The PDK used here is ASAP7 with modified .lib files: the timing, capacitance and power values were changed, while the .lef, .gds and wire RC files are unchanged. All results below are for the modified .lib, and differ from what the original PDK gives.

## src/rtl/gray_sequence_monitor_if.sv

```systemverilog
// Sample/status bundle between a Gray-code source and the sequence monitor.
interface gray_sequence_monitor_if #(
  parameter int WIDTH         = 4,
  parameter int ERR_CNT_WIDTH = 8
);
  logic                     sample_valid;
  logic [WIDTH-1:0]         gray_in;
  logic                     clear_err;
  logic [WIDTH-1:0]         binary_out;
  logic                     step_up;
  logic                     step_down;
  logic                     hold;
  logic                     bit_error;
  logic                     locked;
  logic [ERR_CNT_WIDTH-1:0] err_count;

  modport master (
    output sample_valid, gray_in, clear_err,
    input  binary_out, step_up, step_down, hold, bit_error, locked, err_count
  );

  modport slave (
    input  sample_valid, gray_in, clear_err,
    output binary_out, step_up, step_down, hold, bit_error, locked, err_count
  );
endinterface

```

## src/rtl/gray_sequence_monitor.sv

```systemverilog
// Gray-code sequence monitor: decodes each sample, classifies it against the
// previous value (+1 / -1 / hold / illegal) and tracks link lock.
//
// state   | meaning
// --------+-----------------------------------------------------------
// IDLE    | no reference value yet; next sample is captured silently
// ACQUIRE | reference held, counting consecutive legal steps
// LOCKED  | LOCK_COUNT consecutive steps seen; any illegal jump drops lock
module gray_sequence_monitor #(
  parameter int WIDTH         = 4,
  parameter int LOCK_COUNT    = 4,
  parameter int ERR_CNT_WIDTH = 8
) (
  input  logic                   clk,
  input  logic                   rst_n,
  gray_sequence_monitor_if.slave bus
);

  localparam int RUN_W = $clog2(LOCK_COUNT + 1);
  localparam logic [RUN_W-1:0]         LOCK_RUN = RUN_W'(LOCK_COUNT);
  localparam logic [ERR_CNT_WIDTH-1:0] ERR_MAX  = '1;

  typedef enum logic [1:0] {IDLE, ACQUIRE, LOCKED} state_t;

  state_t                   state_q, state_d;
  logic [RUN_W-1:0]         run_q, run_d, run_inc;
  logic [WIDTH-1:0]         prev_q, prev_d, prev_inc, prev_dec;
  logic [WIDTH-1:0]         dec;
  logic                     is_up, is_down, is_hold, is_step;

  logic [WIDTH-1:0]         bin_q, bin_d;
  logic                     up_q, up_d;
  logic                     down_q, down_d;
  logic                     hold_q, hold_d;
  logic                     err_q, err_d;
  logic                     locked_q, locked_d;
  logic [ERR_CNT_WIDTH-1:0] cnt_q, cnt_d;

  // Gray to binary: each binary bit is the XOR of all Gray bits at or above it.
  always_comb begin
    dec = bus.gray_in;
    for (int i = WIDTH - 2; i >= 0; i--) begin
      dec[i] = dec[i+1] ^ bus.gray_in[i];
    end
  end

  assign prev_inc = prev_q + WIDTH'(1);
  assign prev_dec = prev_q - WIDTH'(1);
  assign is_up    = (dec == prev_inc);
  assign is_down  = (dec == prev_dec);
  assign is_hold  = (dec == prev_q);
  assign is_step  = is_up | is_down;
  assign run_inc  = run_q + RUN_W'(1);

  // State register plus all registered outputs.
  always_ff @(posedge clk or negedge rst_n) begin
    if (!rst_n) begin
      state_q  <= IDLE;
      run_q    <= '0;
      prev_q   <= '0;
      bin_q    <= '0;
      up_q     <= 1'b0;
      down_q   <= 1'b0;
      hold_q   <= 1'b0;
      err_q    <= 1'b0;
      locked_q <= 1'b0;
      cnt_q    <= '0;
    end else begin
      state_q  <= state_d;
      run_q    <= run_d;
      prev_q   <= prev_d;
      bin_q    <= bin_d;
      up_q     <= up_d;
      down_q   <= down_d;
      hold_q   <= hold_d;
      err_q    <= err_d;
      locked_q <= locked_d;
      cnt_q    <= cnt_d;
    end
  end

  // Next-state logic, including the run counter and reference value.
  always_comb begin
    state_d = state_q;
    run_d   = run_q;
    prev_d  = prev_q;
    unique case (state_q)
      IDLE: begin
        if (bus.sample_valid) begin
          prev_d  = dec;
          run_d   = '0;
          state_d = ACQUIRE;
        end
      end
      ACQUIRE: begin
        if (bus.sample_valid) begin
          if (is_step) begin
            prev_d = dec;
            run_d  = run_inc;
            if (run_inc == LOCK_RUN) state_d = LOCKED;
          end else if (!is_hold) begin
            // Resync to the new value so one glitch costs only one error.
            prev_d = dec;
            run_d  = '0;
          end
        end
      end
      LOCKED: begin
        if (bus.sample_valid) begin
          if (is_step) begin
            prev_d = dec;
          end else if (!is_hold) begin
            prev_d  = dec;
            run_d   = '0;
            state_d = ACQUIRE;
          end
        end
      end
      default: state_d = IDLE;
    endcase
  end

  // Next values of the registered outputs.
  always_comb begin
    logic classify;
    classify = bus.sample_valid && (state_q != IDLE);
    up_d     = classify && is_up;
    down_d   = classify && is_down;
    hold_d   = classify && is_hold;
    err_d    = classify && !(is_step || is_hold);
    bin_d    = bus.sample_valid ? dec : bin_q;
    locked_d = (state_d == LOCKED);
    // Clear has priority over a coincident error.
    if (bus.clear_err) begin
      cnt_d = '0;
    end else if (err_d && (cnt_q != ERR_MAX)) begin
      cnt_d = cnt_q + ERR_CNT_WIDTH'(1);
    end else begin
      cnt_d = cnt_q;
    end
  end

  assign bus.binary_out = bin_q;
  assign bus.step_up    = up_q;
  assign bus.step_down  = down_q;
  assign bus.hold       = hold_q;
  assign bus.bit_error  = err_q;
  assign bus.locked     = locked_q;
  assign bus.err_count  = cnt_q;

endmodule

```

## src/flat_wrapper.sv

```systemverilog
// flat-port wrapper written by rule: the top's interface ports become plain ports
module gray_sequence_monitor_flat 
#(
  parameter int WIDTH         = 4,
  parameter int LOCK_COUNT    = 4,
  parameter int ERR_CNT_WIDTH = 8
)
  (clk, rst_n, bus_sample_valid, bus_gray_in, bus_clear_err, bus_binary_out, bus_step_up, bus_step_down, bus_hold, bus_bit_error, bus_locked, bus_err_count);
  gray_sequence_monitor_if #(.WIDTH(WIDTH), .ERR_CNT_WIDTH(ERR_CNT_WIDTH)) bus_i ();
  input  logic clk;
  input  logic rst_n;
  input wire logic [$bits(bus_i.sample_valid)-1:0] bus_sample_valid;
  input wire logic [$bits(bus_i.gray_in)-1:0] bus_gray_in;
  input wire logic [$bits(bus_i.clear_err)-1:0] bus_clear_err;
  output wire logic [$bits(bus_i.binary_out)-1:0] bus_binary_out;
  output wire logic [$bits(bus_i.step_up)-1:0] bus_step_up;
  output wire logic [$bits(bus_i.step_down)-1:0] bus_step_down;
  output wire logic [$bits(bus_i.hold)-1:0] bus_hold;
  output wire logic [$bits(bus_i.bit_error)-1:0] bus_bit_error;
  output wire logic [$bits(bus_i.locked)-1:0] bus_locked;
  output wire logic [$bits(bus_i.err_count)-1:0] bus_err_count;
  assign bus_i.sample_valid = bus_sample_valid;
  assign bus_i.gray_in = bus_gray_in;
  assign bus_i.clear_err = bus_clear_err;
  assign bus_binary_out = bus_i.binary_out;
  assign bus_step_up = bus_i.step_up;
  assign bus_step_down = bus_i.step_down;
  assign bus_hold = bus_i.hold;
  assign bus_bit_error = bus_i.bit_error;
  assign bus_locked = bus_i.locked;
  assign bus_err_count = bus_i.err_count;
  gray_sequence_monitor #(.WIDTH(WIDTH), .LOCK_COUNT(LOCK_COUNT), .ERR_CNT_WIDTH(ERR_CNT_WIDTH)) u_core (.clk(clk), .rst_n(rst_n), .bus(bus_i));
endmodule
```

## config.mk

```make
export PLATFORM = asap7
export DESIGN_NAME = gray_sequence_monitor_flat
export DESIGN_NICKNAME = d
export VERILOG_FILES = /design/src/rtl/gray_sequence_monitor_if.sv /design/src/rtl/gray_sequence_monitor.sv /design/src/flat_wrapper.sv
export SDC_FILE = /design/constraint.sdc
export NUM_CORES = 1
export LEC_CHECK = 0
export BUFFER_PORTS_ARGS = -buffer_cell BUFx2_ASAP7_75t_R
export CAP_MARGIN = 5
export CORE_MARGIN = 1.5
export CORE_UTILIZATION = 44
export CORNER = TC
export CTS_CLUSTER_DIAMETER = 20
export DETAILED_ROUTE_END_ITERATION = 12
export GPL_TIMING_DRIVEN = 1
export HOLD_SLACK_MARGIN = 6.0
export PLACE_DENSITY_LB_ADDON = 0.3
export SYNTH_ARGS = -nofsm -noshare
export SYNTH_HDL_FRONTEND = slang
export SYNTH_SLANG_ARGS = --single-unit
export TC_NLDM_LIB_FILES = /design/modified/asap7sc7p5t_AO_RVT_TT_nldm_211120.lib /design/modified/asap7sc7p5t_INVBUF_RVT_TT_nldm_220122.lib /design/modified/asap7sc7p5t_OA_RVT_TT_nldm_211120.lib /design/modified/asap7sc7p5t_SIMPLE_RVT_TT_nldm_211120.lib /design/modified/asap7sc7p5t_SEQ_RVT_TT_nldm_220123.lib
```

## constraint.sdc

```tcl
# times in ps, capacitances in fF
create_clock -name clk -period 780 [get_ports clk]
set_clock_uncertainty 10 [all_clocks]
set_input_delay 78 -clock clk [delete_from_list [all_inputs] [get_ports clk]]
set_output_delay 78 -clock clk [all_outputs]
set_load 1 [all_outputs]
```

## asap7_excerpts/config.mk

```make
# Excerpt of asap7/config.mk
# A value set with ?= is a default, which the design's own settings replace.
export DONT_USE_CELLS          = *x1p*_ASAP7* *xp*_ASAP7*
export DONT_USE_CELLS          += SDF* ICG*
export IO_PLACER_H             ?= M4
export IO_PLACER_V             ?= M5
export MIN_ROUTING_LAYER       ?= M2
export MIN_CLK_ROUTING_LAYER   ?= M4
export MAX_ROUTING_LAYER       ?= M7
```

## asap7_excerpts/tech.lef

```lef
# Excerpt of asap7/lef/asap7_tech_1x_201209.lef
LAYER M1
  TYPE ROUTING ;
  DIRECTION VERTICAL ;
  PITCH 0.036 ;
  WIDTH 0.018 ;
END M1
LAYER M2
  TYPE ROUTING ;
  DIRECTION HORIZONTAL ;
  WIDTH 0.018 ;
  PITCH 0.045 0.036 ;
END M2
LAYER M3
  TYPE ROUTING ;
  DIRECTION VERTICAL ;
  PITCH 0.036 ;
  WIDTH 0.018 ;
END M3
LAYER M4
  TYPE ROUTING ;
  DIRECTION HORIZONTAL ;
  PITCH 0.048 ;
  WIDTH 0.024 ;
END M4
LAYER M5
  TYPE ROUTING ;
  DIRECTION VERTICAL ;
  PITCH 0.048 ;
  WIDTH 0.024 ;
END M5
LAYER M6
  TYPE ROUTING ;
  DIRECTION HORIZONTAL ;
  PITCH 0.064 ;
  WIDTH 0.032 ;
END M6
LAYER M7
  TYPE ROUTING ;
  DIRECTION VERTICAL ;
  PITCH 0.064 ;
  WIDTH 0.032 ;
  TYPE ROUTING ;
  DIRECTION VERTICAL ;
END M7
# Excerpt of asap7/lef/asap7sc7p5t_28_R_1x_220121a.lef
SITE asap7sc7p5t
  CLASS CORE ;
  SIZE 0.054 BY 0.270 ;
END asap7sc7p5t
```

## asap7_excerpts/setRC.tcl

```tcl
# Excerpt of asap7/setRC.tcl
# Resistance in kohm and capacitance in fF, per um of wire. Final timing uses extracted values instead.
set_layer_rc -layer M2 -resistance 4.62311E-02 -capacitance 1.84542E-01
set_layer_rc -layer M3 -resistance 3.63251E-02 -capacitance 1.53955E-01
set_layer_rc -layer M4 -resistance 2.03083E-02 -capacitance 1.89434E-01
set_layer_rc -layer M5 -resistance 1.93005E-02 -capacitance 1.71593E-01
set_layer_rc -layer M6 -resistance 1.18619E-02 -capacitance 1.76146E-01
set_layer_rc -layer M7 -resistance 1.25311E-02 -capacitance 1.47030E-01
set_wire_rc -signal -resistance 3.23151E-02 -capacitance 1.73323E-01
set_wire_rc -clock -resistance 5.13971E-02 -capacitance 1.44549E-01
```

## asap7_excerpts/modified/cells.lib

```liberty
/* modified .lib: these are not the original PDK's values */
/* An excerpt, not the whole library; the values are the modified ones that the flow read. It holds,
   for a selection of cell families, the type with the most instances after synthesis. It also
   covers part of the worst setup path after synthesis. Delay tables are given for some arcs of that
   path, cut to the rows and columns near its slews and loads. Where several tables fit an arc's
   edges, the slowest sets its delay; tables that set no delay on this path are left out. The other
   tables are samples, cut to their first index points. Units and nominal conditions, the same in
   each file, are given once. Other cells, attributes and tables are omitted. */
/* /design/modified/asap7sc7p5t_AO_RVT_TT_nldm_211120.lib (modified) */
library (asap7sc7p5t_AO_RVT_TT_nldm_211120) {
  delay_model : table_lookup;
  capacitive_load_unit (1,ff);
  leakage_power_unit : "1pW";
  time_unit : "1ps";
  voltage_unit : "1V";
  input_threshold_pct_fall : 50;
  input_threshold_pct_rise : 50;
  nom_voltage : 0.7;
  output_threshold_pct_fall : 50;
  output_threshold_pct_rise : 50;
  slew_lower_threshold_pct_fall : 10;
  slew_lower_threshold_pct_rise : 10;
  slew_upper_threshold_pct_fall : 90;
  slew_upper_threshold_pct_rise : 90;
  lu_table_template (delay_template_7x7_x1) {
    variable_1 : input_net_transition;
    variable_2 : total_output_net_capacitance;
  }
  power_lut_template (power_template_7x7_x1) {
    variable_1 : input_transition_time;
    variable_2 : total_output_net_capacitance;
  }
  cell (AO21x1_ASAP7_75t_R) {
    area : 0.08748;
    leakage_power () {
      value : 120.12;
    }
    pin (Y) {
      direction : output;
      function : "(A1 * A2) + (B)";
      timing () {
        related_pin : "A1";
        timing_sense : positive_unate;
        timing_type : combinational;
        cell_rise (delay_template_7x7_x1) {
          index_1 ("5, 10, 20, 40");
          index_2 ("0.72, 1.44, 2.88");
          values ( \
            "17.3334, 20.7354, 26.9174", \
            "18.4851, 21.8855, 28.0618", \
            "20.6007, 24.0048, 30.1936", \
            "23.9039, 27.3662, 33.6607" \
          );
        }
      }
      internal_power () {
        related_pin : "B";
        when : "(!A1 * !A2)";
        rise_power (power_template_7x7_x1) {
          index_1 ("5, 10");
          index_2 ("0.72, 1.44");
          values ( \
            "0.0919755, 0.0956647", \
            "0.0881899, 0.0916707" \
          );
        }
      }
    }
    pin (A1) {
      direction : input;
      capacitance : 0.489302;
    }
    pin (A2) {
      direction : input;
      capacitance : 0.501618;
    }
    pin (B) {
      direction : input;
      capacitance : 0.502249;
    }
  }
}
/* /design/modified/asap7sc7p5t_INVBUF_RVT_TT_nldm_220122.lib (modified) */
library (asap7sc7p5t_INVBUF_RVT_TT_nldm_211120) {
  lu_table_template (delay_template_7x7_x1) {
    variable_1 : input_net_transition;
    variable_2 : total_output_net_capacitance;
  }
  cell (BUFx6f_ASAP7_75t_R) {
    area : 0.1458;
    leakage_power () {
      value : 478.848;
    }
    pin (Y) {
      direction : output;
      function : "A";
      timing () {
        related_pin : "A";
        timing_sense : positive_unate;
        timing_type : combinational;
        cell_rise (delay_template_7x7_x1) {
          index_1 ("20, 40, 80, 160");
          index_2 ("5.76, 11.52");
          values ( \
            "29.6571, 35.34", \
            "36.4355, 42.1808", \
            "45.6995, 51.5447", \
            "58.0244, 64.1672" \
          );
        }
      }
    }
    pin (A) {
      direction : input;
      capacitance : 1.22693;
    }
  }
  cell (INVx1_ASAP7_75t_R) {
    area : 0.04374;
    leakage_power () {
      value : 32.23;
    }
    pin (Y) {
      direction : output;
      function : "!A";
      timing () {
        related_pin : "A";
        timing_sense : negative_unate;
        timing_type : combinational;
        cell_rise (delay_template_7x7_x1) {
          index_1 ("5, 10");
          index_2 ("0.72, 1.44, 2.88");
          values ( \
            "8.01229, 11.4158, 18.0676", \
            "10.0913, 13.4744, 20.083" \
          );
        }
      }
    }
    pin (A) {
      direction : input;
      capacitance : 0.464946;
    }
  }
}
/* /design/modified/asap7sc7p5t_OA_RVT_TT_nldm_211120.lib (modified) */
library (asap7sc7p5t_OA_RVT_TT_nldm_211120) {
  lu_table_template (delay_template_7x7_x1) {
    variable_1 : input_net_transition;
    variable_2 : total_output_net_capacitance;
  }
  cell (OA21x2_ASAP7_75t_R) {
    area : 0.10206;
    leakage_power () {
      value : 227.612;
    }
    pin (Y) {
      direction : output;
      function : "(A1 * B) + (A2 * B)";
    }
    pin (A1) {
      direction : input;
      capacitance : 0.565778;
    }
    pin (A2) {
      direction : input;
      capacitance : 0.596589;
    }
    pin (B) {
      direction : input;
      capacitance : 0.584107;
    }
  }
  cell (OAI21x1_ASAP7_75t_R) {
    area : 0.11664;
    pin (Y) {
      direction : output;
      function : "(!A1 * !A2) + (!B)";
      timing () {
        related_pin : "A2";
        timing_sense : negative_unate;
        timing_type : combinational;
        cell_rise (delay_template_7x7_x1) {
          index_1 ("10, 20, 40");
          index_2 ("2.88, 5.76");
          values ( \
            "22.807, 35.4453", \
            "25.8274, 38.4767", \
            "31.5364, 44.5161" \
          );
        }
      }
    }
    pin (A1) {
      direction : input;
      capacitance : 1.13465;
    }
    pin (A2) {
      direction : input;
      capacitance : 0.971547;
    }
    pin (B) {
      direction : input;
      capacitance : 1.2757;
    }
  }
}
/* /design/modified/asap7sc7p5t_SIMPLE_RVT_TT_nldm_211120.lib (modified) */
library (asap7sc7p5t_SIMPLE_RVT_TT_nldm_211120) {
  lu_table_template (delay_template_7x7_x1) {
    variable_1 : input_net_transition;
    variable_2 : total_output_net_capacitance;
  }
  power_lut_template (power_template_7x7_x1) {
    variable_1 : input_transition_time;
    variable_2 : total_output_net_capacitance;
  }
  cell (AND3x1_ASAP7_75t_R) {
    area : 0.08748;
    leakage_power () {
      value : 96.7296;
    }
    pin (Y) {
      direction : output;
      function : "(A * B * C)";
    }
    pin (A) {
      direction : input;
      capacitance : 0.501292;
    }
    pin (B) {
      direction : input;
      capacitance : 0.470063;
    }
    pin (C) {
      direction : input;
      capacitance : 0.469446;
    }
  }
  cell (AND3x2_ASAP7_75t_R) {
    area : 0.10206;
    pin (Y) {
      direction : output;
      function : "(A * B * C)";
      timing () {
        related_pin : "C";
        timing_sense : positive_unate;
        timing_type : combinational;
        cell_rise (delay_template_7x7_x1) {
          index_1 ("5, 10");
          index_2 ("1.44, 2.88");
          values ( \
            "34.7368, 39.8734", \
            "35.953, 41.1144" \
          );
        }
      }
    }
    pin (A) {
      direction : input;
      capacitance : 0.501889;
    }
    pin (B) {
      direction : input;
      capacitance : 0.468184;
    }
    pin (C) {
      direction : input;
      capacitance : 0.496497;
    }
  }
  cell (NAND2x1_ASAP7_75t_R) {
    area : 0.08748;
    leakage_power () {
      value : 77.5502;
    }
    pin (Y) {
      direction : output;
      function : "(!A) + (!B)";
      timing () {
        related_pin : "A";
        timing_sense : negative_unate;
        timing_type : combinational;
        cell_rise (delay_template_7x7_x1) {
          index_1 ("5, 10");
          index_2 ("0.72, 1.44, 2.88");
          values ( \
            "19.6127, 25.2151, 36.1421", \
            "22.8548, 28.6411, 39.5316" \
          );
        }
      }
      internal_power () {
        related_pin : "B";
        rise_power (power_template_7x7_x1) {
          index_1 ("5, 10, 20");
          index_2 ("0.72, 1.44, 2.88");
          values ( \
            "0.116337, 0.120965, 0.124713", \
            "0.11176, 0.115386, 0.11958", \
            "0.107233, 0.109991, 0.11417" \
          );
        }
      }
    }
    pin (A) {
      direction : input;
      capacitance : 0.871361;
    }
    pin (B) {
      direction : input;
      capacitance : 0.871491;
    }
  }
  cell (NOR2x1_ASAP7_75t_R) {
    area : 0.08748;
    leakage_power () {
      value : 54.9821;
    }
    pin (Y) {
      direction : output;
      function : "(!A * !B)";
      timing () {
        related_pin : "A";
        timing_sense : negative_unate;
        timing_type : combinational;
        cell_rise (delay_template_7x7_x1) {
          index_1 ("5, 10");
          index_2 ("0.72, 1.44, 2.88");
          values ( \
            "9.59102, 12.4904, 18.2021", \
            "11.1448, 14.0671, 19.8085" \
          );
        }
      }
    }
    pin (A) {
      direction : input;
      capacitance : 0.730993;
    }
    pin (B) {
      direction : input;
      capacitance : 0.742541;
    }
  }
  cell (OR3x1_ASAP7_75t_R) {
    area : 0.08748;
    leakage_power () {
      value : 72.1141;
    }
    pin (Y) {
      direction : output;
      function : "(A) + (B) + (C)";
      timing () {
        related_pin : "A";
        timing_sense : positive_unate;
        timing_type : combinational;
        cell_rise (delay_template_7x7_x1) {
          index_1 ("5, 10, 20");
          index_2 ("0.72, 1.44");
          values ( \
            "13.5708, 16.6923", \
            "15.28, 18.3956", \
            "18.2125, 21.3356" \
          );
        }
      }
    }
    pin (A) {
      direction : input;
      capacitance : 0.437717;
    }
    pin (B) {
      direction : input;
      capacitance : 0.409266;
    }
    pin (C) {
      direction : input;
      capacitance : 0.409478;
    }
  }
  cell (TIEHIx1_ASAP7_75t_R) {
    area : 0.04374;
    leakage_power () {
      value : 0.99959;
    }
    pin (H) {
      direction : output;
      function : "1";
    }
  }
  cell (XNOR2x1_ASAP7_75t_R) {
    area : 0.17496;
    leakage_power () {
      value : 309.023;
    }
    pin (Y) {
      direction : output;
      function : "(A * B) + (!A * !B)";
      timing () {
        related_pin : "B";
        timing_sense : positive_unate;
        timing_type : combinational;
        when : "A";
        cell_fall (delay_template_7x7_x1) {
          index_1 ("20, 40");
          index_2 ("0.72, 1.44, 2.88, 5.76");
          values ( \
            "39.0371, 43.2074, 50.8559, 65.3767", \
            "49.0128, 53.26, 61.0655, 75.5828" \
          );
        }
      }
    }
    pin (A) {
      direction : input;
      capacitance : 1.50436;
    }
    pin (B) {
      direction : input;
      capacitance : 1.50119;
    }
  }
}
/* /design/modified/asap7sc7p5t_SEQ_RVT_TT_nldm_220123.lib (modified) */
library (asap7sc7p5t_SEQ_RVT_TT_nldm_220123) {
  lu_table_template (delay_template_7x7) {
    variable_1 : input_net_transition;
    variable_2 : total_output_net_capacitance;
  }
  power_lut_template (passive_power_template_7x1) {
    variable_1 : input_transition_time;
  }
  cell (DFFASRHQNx1_ASAP7_75t_R) {
    area : 0.37908;
    leakage_power () {
      value : 213.531;
    }
    pin (QN) {
      direction : output;
      function : "IQN";
      timing () {
        related_pin : "CLK";
        timing_sense : non_unate;
        timing_type : rising_edge;
        cell_fall (delay_template_7x7) {
          index_1 ("5, 10");
          index_2 ("2.88, 5.76");
          values ( \
            "102.168, 122.581", \
            "104.797, 125.209" \
          );
        }
      }
    }
    pin (CLK) {
      direction : input;
      capacitance : 0.444383;
      internal_power () {
        when : "(!D * !RESETN * !SETN * !QN)";
        rise_power (passive_power_template_7x1) {
          index_1 ("5, 10, 20");
          values ( \
            "0.205601, 0.203363, 0.199606" \
          );
        }
      }
    }
    pin (D) {
      direction : input;
      capacitance : 0.539212;
    }
    pin (RESETN) {
      direction : input;
      capacitance : 0.710198;
    }
    pin (SETN) {
      direction : input;
      capacitance : 1.03627;
    }
    ff (IQN,IQNN) {
      clear : "!SETN";
      clocked_on : "CLK";
      next_state : "!D";
      preset : "!RESETN";
    }
  }
}
```

# results with the modified .lib
-- Word level (Yosys, flattened, before mapping)
Cells that the tools add are included.
- eq/ne operators: 14
- muxes and demuxes: 22
- add/sub/neg operators: 4
- reduce and logical (&&, ||, !) cells: 16
- bitwise gates (word level): 4
- operator list (operator ; count):
    $mux 3 ; 6
    $mux 4 ; 4
    $mux 8 ; 2
    $mux 2 ; 7
    $eq 4x4->1 ; 3
    $pmux 3 s3 ; 1
    $add 8x1->8 const B ; 1
    $ne 2x2->1 const B ; 4
    $ne 8x8->1 const B ; 1
    $pmux 4 s2 ; 1
    $logic_and 1x1->1 ; 6
    $pmux 2 s3 ; 1
    $reduce_bool 2->1 ; 3
    $reduce_and 5->1 ; 1
    $add 4x1->4 const B ; 1
    $eq 2x2->1 const B ; 2
    $reduce_and 4->1 ; 1
    $sub 4x1->4 const B ; 1
    $add 3x1->3 const B ; 1
    $eq 3x3->1 const B ; 1
    $ne 3x3->1 const B ; 1
    $reduce_bool 3->1 ; 1
    $xor 1x1->1 ; 3
    $eq 2x1->1 const B ; 1
    6 further kinds ; 6
- logic and storage cells: 70
- bits in registers: 26
- output and inout port bits: 17

-- Depth between registers and ports, before layout
- depth after elaboration: 11
- mapped depth: 9
- mapped depth without buffers: 7

-- Worst setup path after synthesis
OpenSTA, ideal clock, no wires.
- path kind: register to register
- start point: register u_core.prev_q[1]
- end point: register u_core.cnt_q[1] (netlist: u_core.bus.err_count[1])
- setup slack: 244.5 ps
- data arrival time: 491.3 ps
- clock period less this slack: 535.5 ps
- stages on the path, launching flop included: 9
- required time: 735.9 ps
- cell sequence: DFFASRHQNx1 > XOR2x2 > XNOR2x1 > XNOR2x1 > OA211x2 > OAI21x1 > BUFx6f > AO21x1 > AND3x2
- cells in the longest elaborated chain, start to end: 8
- elaborated cells between the ends (all ways): 11
- classes of those cells: 2 x add/sub; 3 x eq/ne; 1 x bitwise; 5 x reduce/logical
- ends and longest elaborated chain (what ; line ; text):
    start: declaration ; gray_sequence_monitor.sv:27 ; logic [WIDTH-1:0] prev_q, prev_d, prev_inc, prev_dec;
    start signal: assignment ; gray_sequence_monitor.sv:71 ; prev_q <= prev_d;
    $add 4x1->4 / $sub 4x1->4 (equally long branches) ; gray_sequence_monitor.sv:47, gray_sequence_monitor.sv:48 ;
    $eq 4x4->1, on equally long branches ; gray_sequence_monitor.sv:49, gray_sequence_monitor.sv:50 ;
    $or 1x1->1 ; gray_sequence_monitor.sv:52 ; assign is_step = is_up | is_down;
    $logic_or 1x1->1 * ; gray_sequence_monitor.sv:130 ; err_d = classify && !(is_step || is_hold);
    $logic_not 1->1 * ; gray_sequence_monitor.sv:130 ;
    $logic_and 1x1->1 * ; gray_sequence_monitor.sv:130 ;
    $logic_and 1x1->1 * ; gray_sequence_monitor.sv:136 ; end else if (err_d && (cnt_q != ERR_MAX)) begin
    $reduce_bool 2->1 (no line) * ; n/a ;
    end signal: assignment ; gray_sequence_monitor.sv:78 ; cnt_q <= cnt_d;
    end: declaration ; gray_sequence_monitor.sv:37 ; logic [ERR_CNT_WIDTH-1:0] cnt_q, cnt_d;
Every way passes the cells marked *; elsewhere a longest branch is shown, timed or not.
A chain may end at the register's enable or synchronous reset.

-- Final worst setup path
- start point: register u_core.prev_q[0]
- end point: register u_core.cnt_q[2] (netlist: u_core.bus.err_count[2])
Same word-level chain as after synthesis.

-- The excerpt's cells in the synthesized netlist
- cells by type (library cell ; count ; total area (µm²)):
    INVx1 ; 29 ; 1.268
    DFFASRHQNx1 ; 25 ; 9.477
    AO21x1 ; 19 ; 1.662
    NAND2x1 ; 15 ; 1.312
    OR3x1 ; 12 ; 1.050
    OA21x2 ; 11 ; 1.123
    AND3x1 ; 11 ; 0.962
    NOR2x1 ; 7 ; 0.612
    BUFx6f ; 5 ; 0.729
    XNOR2x1 ; 4 ; 0.700
    OAI21x1 ; 3 ; 0.350
    AND3x2 ; 3 ; 0.306
    TIEHIx1 ; 1 ; 0.044
    other types (17) ; 44 ; 5.453
    total ; 189 ; 25.048

-- Slew, load and delay along the worst setup path after synthesis
OpenSTA, ideal clock, no wires.
- path kind: register to register
- launch clock arrival: 0.0 ps
- arcs (library cell ; timing arc ; transitions ; input transition (ps) ; load (fF) ; arc delay (ps)):
    DFFASRHQNx1 ; CLK -> QN ; rise -> fall ; 0.0 ; 4.16 ; 108.6
    XOR2x2 ; A -> Y ; fall -> fall ; 70.3 ; 4.34 ; 88.9
    XNOR2x1 ; B -> Y ; fall -> fall ; 39.2 ; 1.50 ; 53.2
    XNOR2x1 ; B -> Y ; fall -> fall ; 36.3 ; 1.17 ; 49.8
    OA211x2 ; C -> Y ; fall -> fall ; 32.7 ; 2.44 ; 56.3
    OAI21x1 ; A2 -> Y ; fall -> rise ; 21.5 ; 5.76 ; 38.9
    BUFx6f ; A -> Y ; rise -> rise ; 69.4 ; 5.90 ; 43.4
    AO21x1 ; A1 -> Y ; rise -> rise ; 19.9 ; 0.50 ; 19.5
    AND3x2 ; C -> Y ; rise -> rise ; 9.7 ; 0.54 ; 32.7
- data arrival time: 491.3 ps
- required time: 735.9 ps
- setup slack: 244.5 ps

# results with the modified .lib
==> summary.txt <==
Status: completed
Synth-to-Final Area Change: 15.4%
Inserted Diodes: 0
Number of setup violations in the final report: 0
Antenna Nets Post-Route: 0
M3 WL: 205 um
Leak: 0.0180 uW
Slew Limit Fails: 0
Crit start category: flop
CP Class: reg2reg
Most used DFF post-synth: DFFASRHQNx1
First-pass GRT wire length: 751 um
Largest net degree at the start of global routing: 26
CP endpoint kind: flop
DR vias: 1825
Starting Density: 45.8%
Final worst path period share: 76.4%
Initial DRT Pass Iterations: 3
Clock sink count: 25
Commonest cells after routing, fill and taps aside: 29 x INVx1, 29 x BUFx2, 25 x DFFASRHQNx1, 25 x TIEHIx1, 19 x AO21x1
Max-Cap Viols: 0
Clock root buffer: BUFx2
CP max stage delay: 148 ps
Total grt overflow: 0
Mapped Cells: 189
Cell Pwr Density: 3140 mW/mm^2
Total CTS buffers: 3
Core Rows: 27
CP max FO: 10
Share of cells above drive strength 1: 24.3%
Worst-path clk slew: 58 ps
Die X: 10.5 um
Register area share after synthesis: 37.8%
RSZ-0062 raised after global routing: false
Final Routed Wirelength: 455 um
Later-pin clock latency in the skew report: 68 ps
Final hold violations: 0
Avg Synthesized Cell Area: 0.133 sq um
Mapped cell area: 25.0 sq um
Placed Area: 28.5 sq um
Peak VDD IR: 0.000768 V
Routed M4 length: 52 um
Fin area: 28.9 sq um
Die ar.: 111 sq um
Die height: 10.5 um
Post-synth cell types: 30
Final nets: 244
Post-CTS Resized: 0
WL/cell: 1.57 um
Reg2reg start: u_core.prev_q[0]$_DFFE_PN0P_
M2 wire length: 182 um
GR Util All Layers: 5.07%
Setup_tns: 0 ps
Asr flop ratio synth: 100%
Core area: 54.7 sq um
Cell mode on critical path: XNOR2x1
WP data arrival: 632 ps
Vias per inst: 6.31
Syn. warnings: 1
FMAX: 1680 MHz
Crit. Startpoint: u_core.prev_q[0]$_DFFE_PN0P_
CTS tree: built
Hold Path Class: in2async
Residual DRC: 0
Routability cong.: 0.533
Slowest CP cell: DFFASRHQNx1
Port Buf Inserts: 24
Crit-path cells: XNOR2x1 -> XNOR2x1 -> XNOR2x2 -> AO21x1 -> NAND2x1 -> OR5x1 -> AND3x2
WP data required: 817 ps
Seq cells post-synth: 25
Worst slew margin: 54.8%
DRT iter0 DRCs: 75
Least-Margin Pin Slew: 145 ps
CTS Buffer Depth: 2
IO Pins: 25
Vias in the first global route: 1651
Tmin final: 596 ps
H-tree levels: 1
Final HPWL DP: 354 um
per-stage QoR:
| stage | power, uW | instances | hold WS, ps | util [%] | setup slack (ps) |
|---|---|---|---|---|---|
| after global placement | 77.0 | 283 | 78.5 | 52.0 | 205 |
| final | 90.9 | 289 | 17.6 | 52.8 | 184 |
| after detailed placement | 77.0 | 283 | 79.3 | 52.0 | 197 |
| after floorplan | 71.8 | 213 | 35.8 | - | 245 |
| after CTS | 91.5 | 289 | 17.2 | 52.8 | 188 |
| after global routing | 95.6 | 289 | 14.4 | 52.8 | 166 |
critical path: cells and delay by family (launching register included):
family / cells / cell delay [ps]
DFF: 1 / 148
AOI/OAI and AO/OA: 1 / 54
xor gates and xnor gates: 3 / 215
and+or+nand+nor: 3 / 145
final timing paths:
kind	depth (start not counted)	slack, ps	end
max	7	184	u_core.bus.err_count[2]$_DFFE_PN0P_
min	2	18	u_core.bus.err_count[3]$_DFFE_PN0P_
max reg2reg	7	184	u_core.bus.err_count[2]$_DFFE_PN0P_
min reg2reg	1	75	u_core.bus.err_count[3]$_DFFE_PN0P_
max in group asynchronous	2	703	u_core.prev_q[0]$_DFFE_PN0P_
min in group clk	3	19	u_core.bus.err_count[5]$_DFFE_PN0P_
what timing repair did:
action | in CTS | in global routing
setup buffers | 0 | 0
hold buffers | 2 | 0
endpoints found under the hold margin | 27 | 0
registers in the layout, indices dropped and copies added (netlist names):
name	count
u_core.state_q	1
u_core.bus.binary_out	4
u_core.bus.hold	1
u_core.bus.bit_error	1
u_core.prev_q	4
u_core.run_q	3
u_core.bus.locked	1
u_core.bus.step_down	1
u_core.bus.step_up	1
u_core.bus.err_count	8
cells by family after synthesis:
group / count (synthesis) / share of synthesized area, %
and+or+nand+nor: 70 / 26.7
AOI/OAI and AO/OA: 45 / 19.2
buffers and inverters: 37 / 8.85
DFF: 25 / 37.8
xor gates and xnor gates: 11 / 7.33
other: 1 / 0.175
metal layers:
metal | track usage [%] | part of all wire [%]
M2 | 12.2 | 40
M3 | 9.58 | 45
M4 | 1.49 | 11
M5 | 1.31 | 3.1
M6 | 0 | 0
M7 | 0 | 0
cell usage after synthesis (2+ instances only):
master	number	area [sq um]
OAI21x1	3	0.350
OR5x1	3	0.350
NOR2x1	7	0.612
AND4x1	4	0.408
INVx1	29	1.27
AND2x2	3	0.262
BUFx2	3	0.219
AO21x1	19	1.66
DFFASRHQNx1	25	9.48
NAND3x1	3	0.481
OR4x1	8	0.816
OA21x2	11	1.12
XNOR2x2	4	0.642
AOI21x1	6	0.700
AND3x2	3	0.306
BUFx6f	5	0.729
NAND2x1	15	1.31
OR3x1	12	1.05
XOR2x2	2	0.321
AND3x1	11	0.962
XNOR2x1	4	0.700
report_power, final:
group / internal [uW] / switching (uW)
combinational: 18.6 / 26.1
sequential: 25.9 / 5.67
clock: 3.06 / 11.5
final cells by class:
cell class,instances,area [sq um]
Fill cell,310,25.8
Multi-Input combinational cell,126,13.3
Sequential cell,25,9.48
Timing Repair Buffer,26,1.90
Tap cell,54,1.57
Inverter,29,1.27
Tie cell,25,1.09
Clock buffer,3,0.219
Clock inverter,1,0.0729
Note: power is estimated with default switching activity, not from simulation.
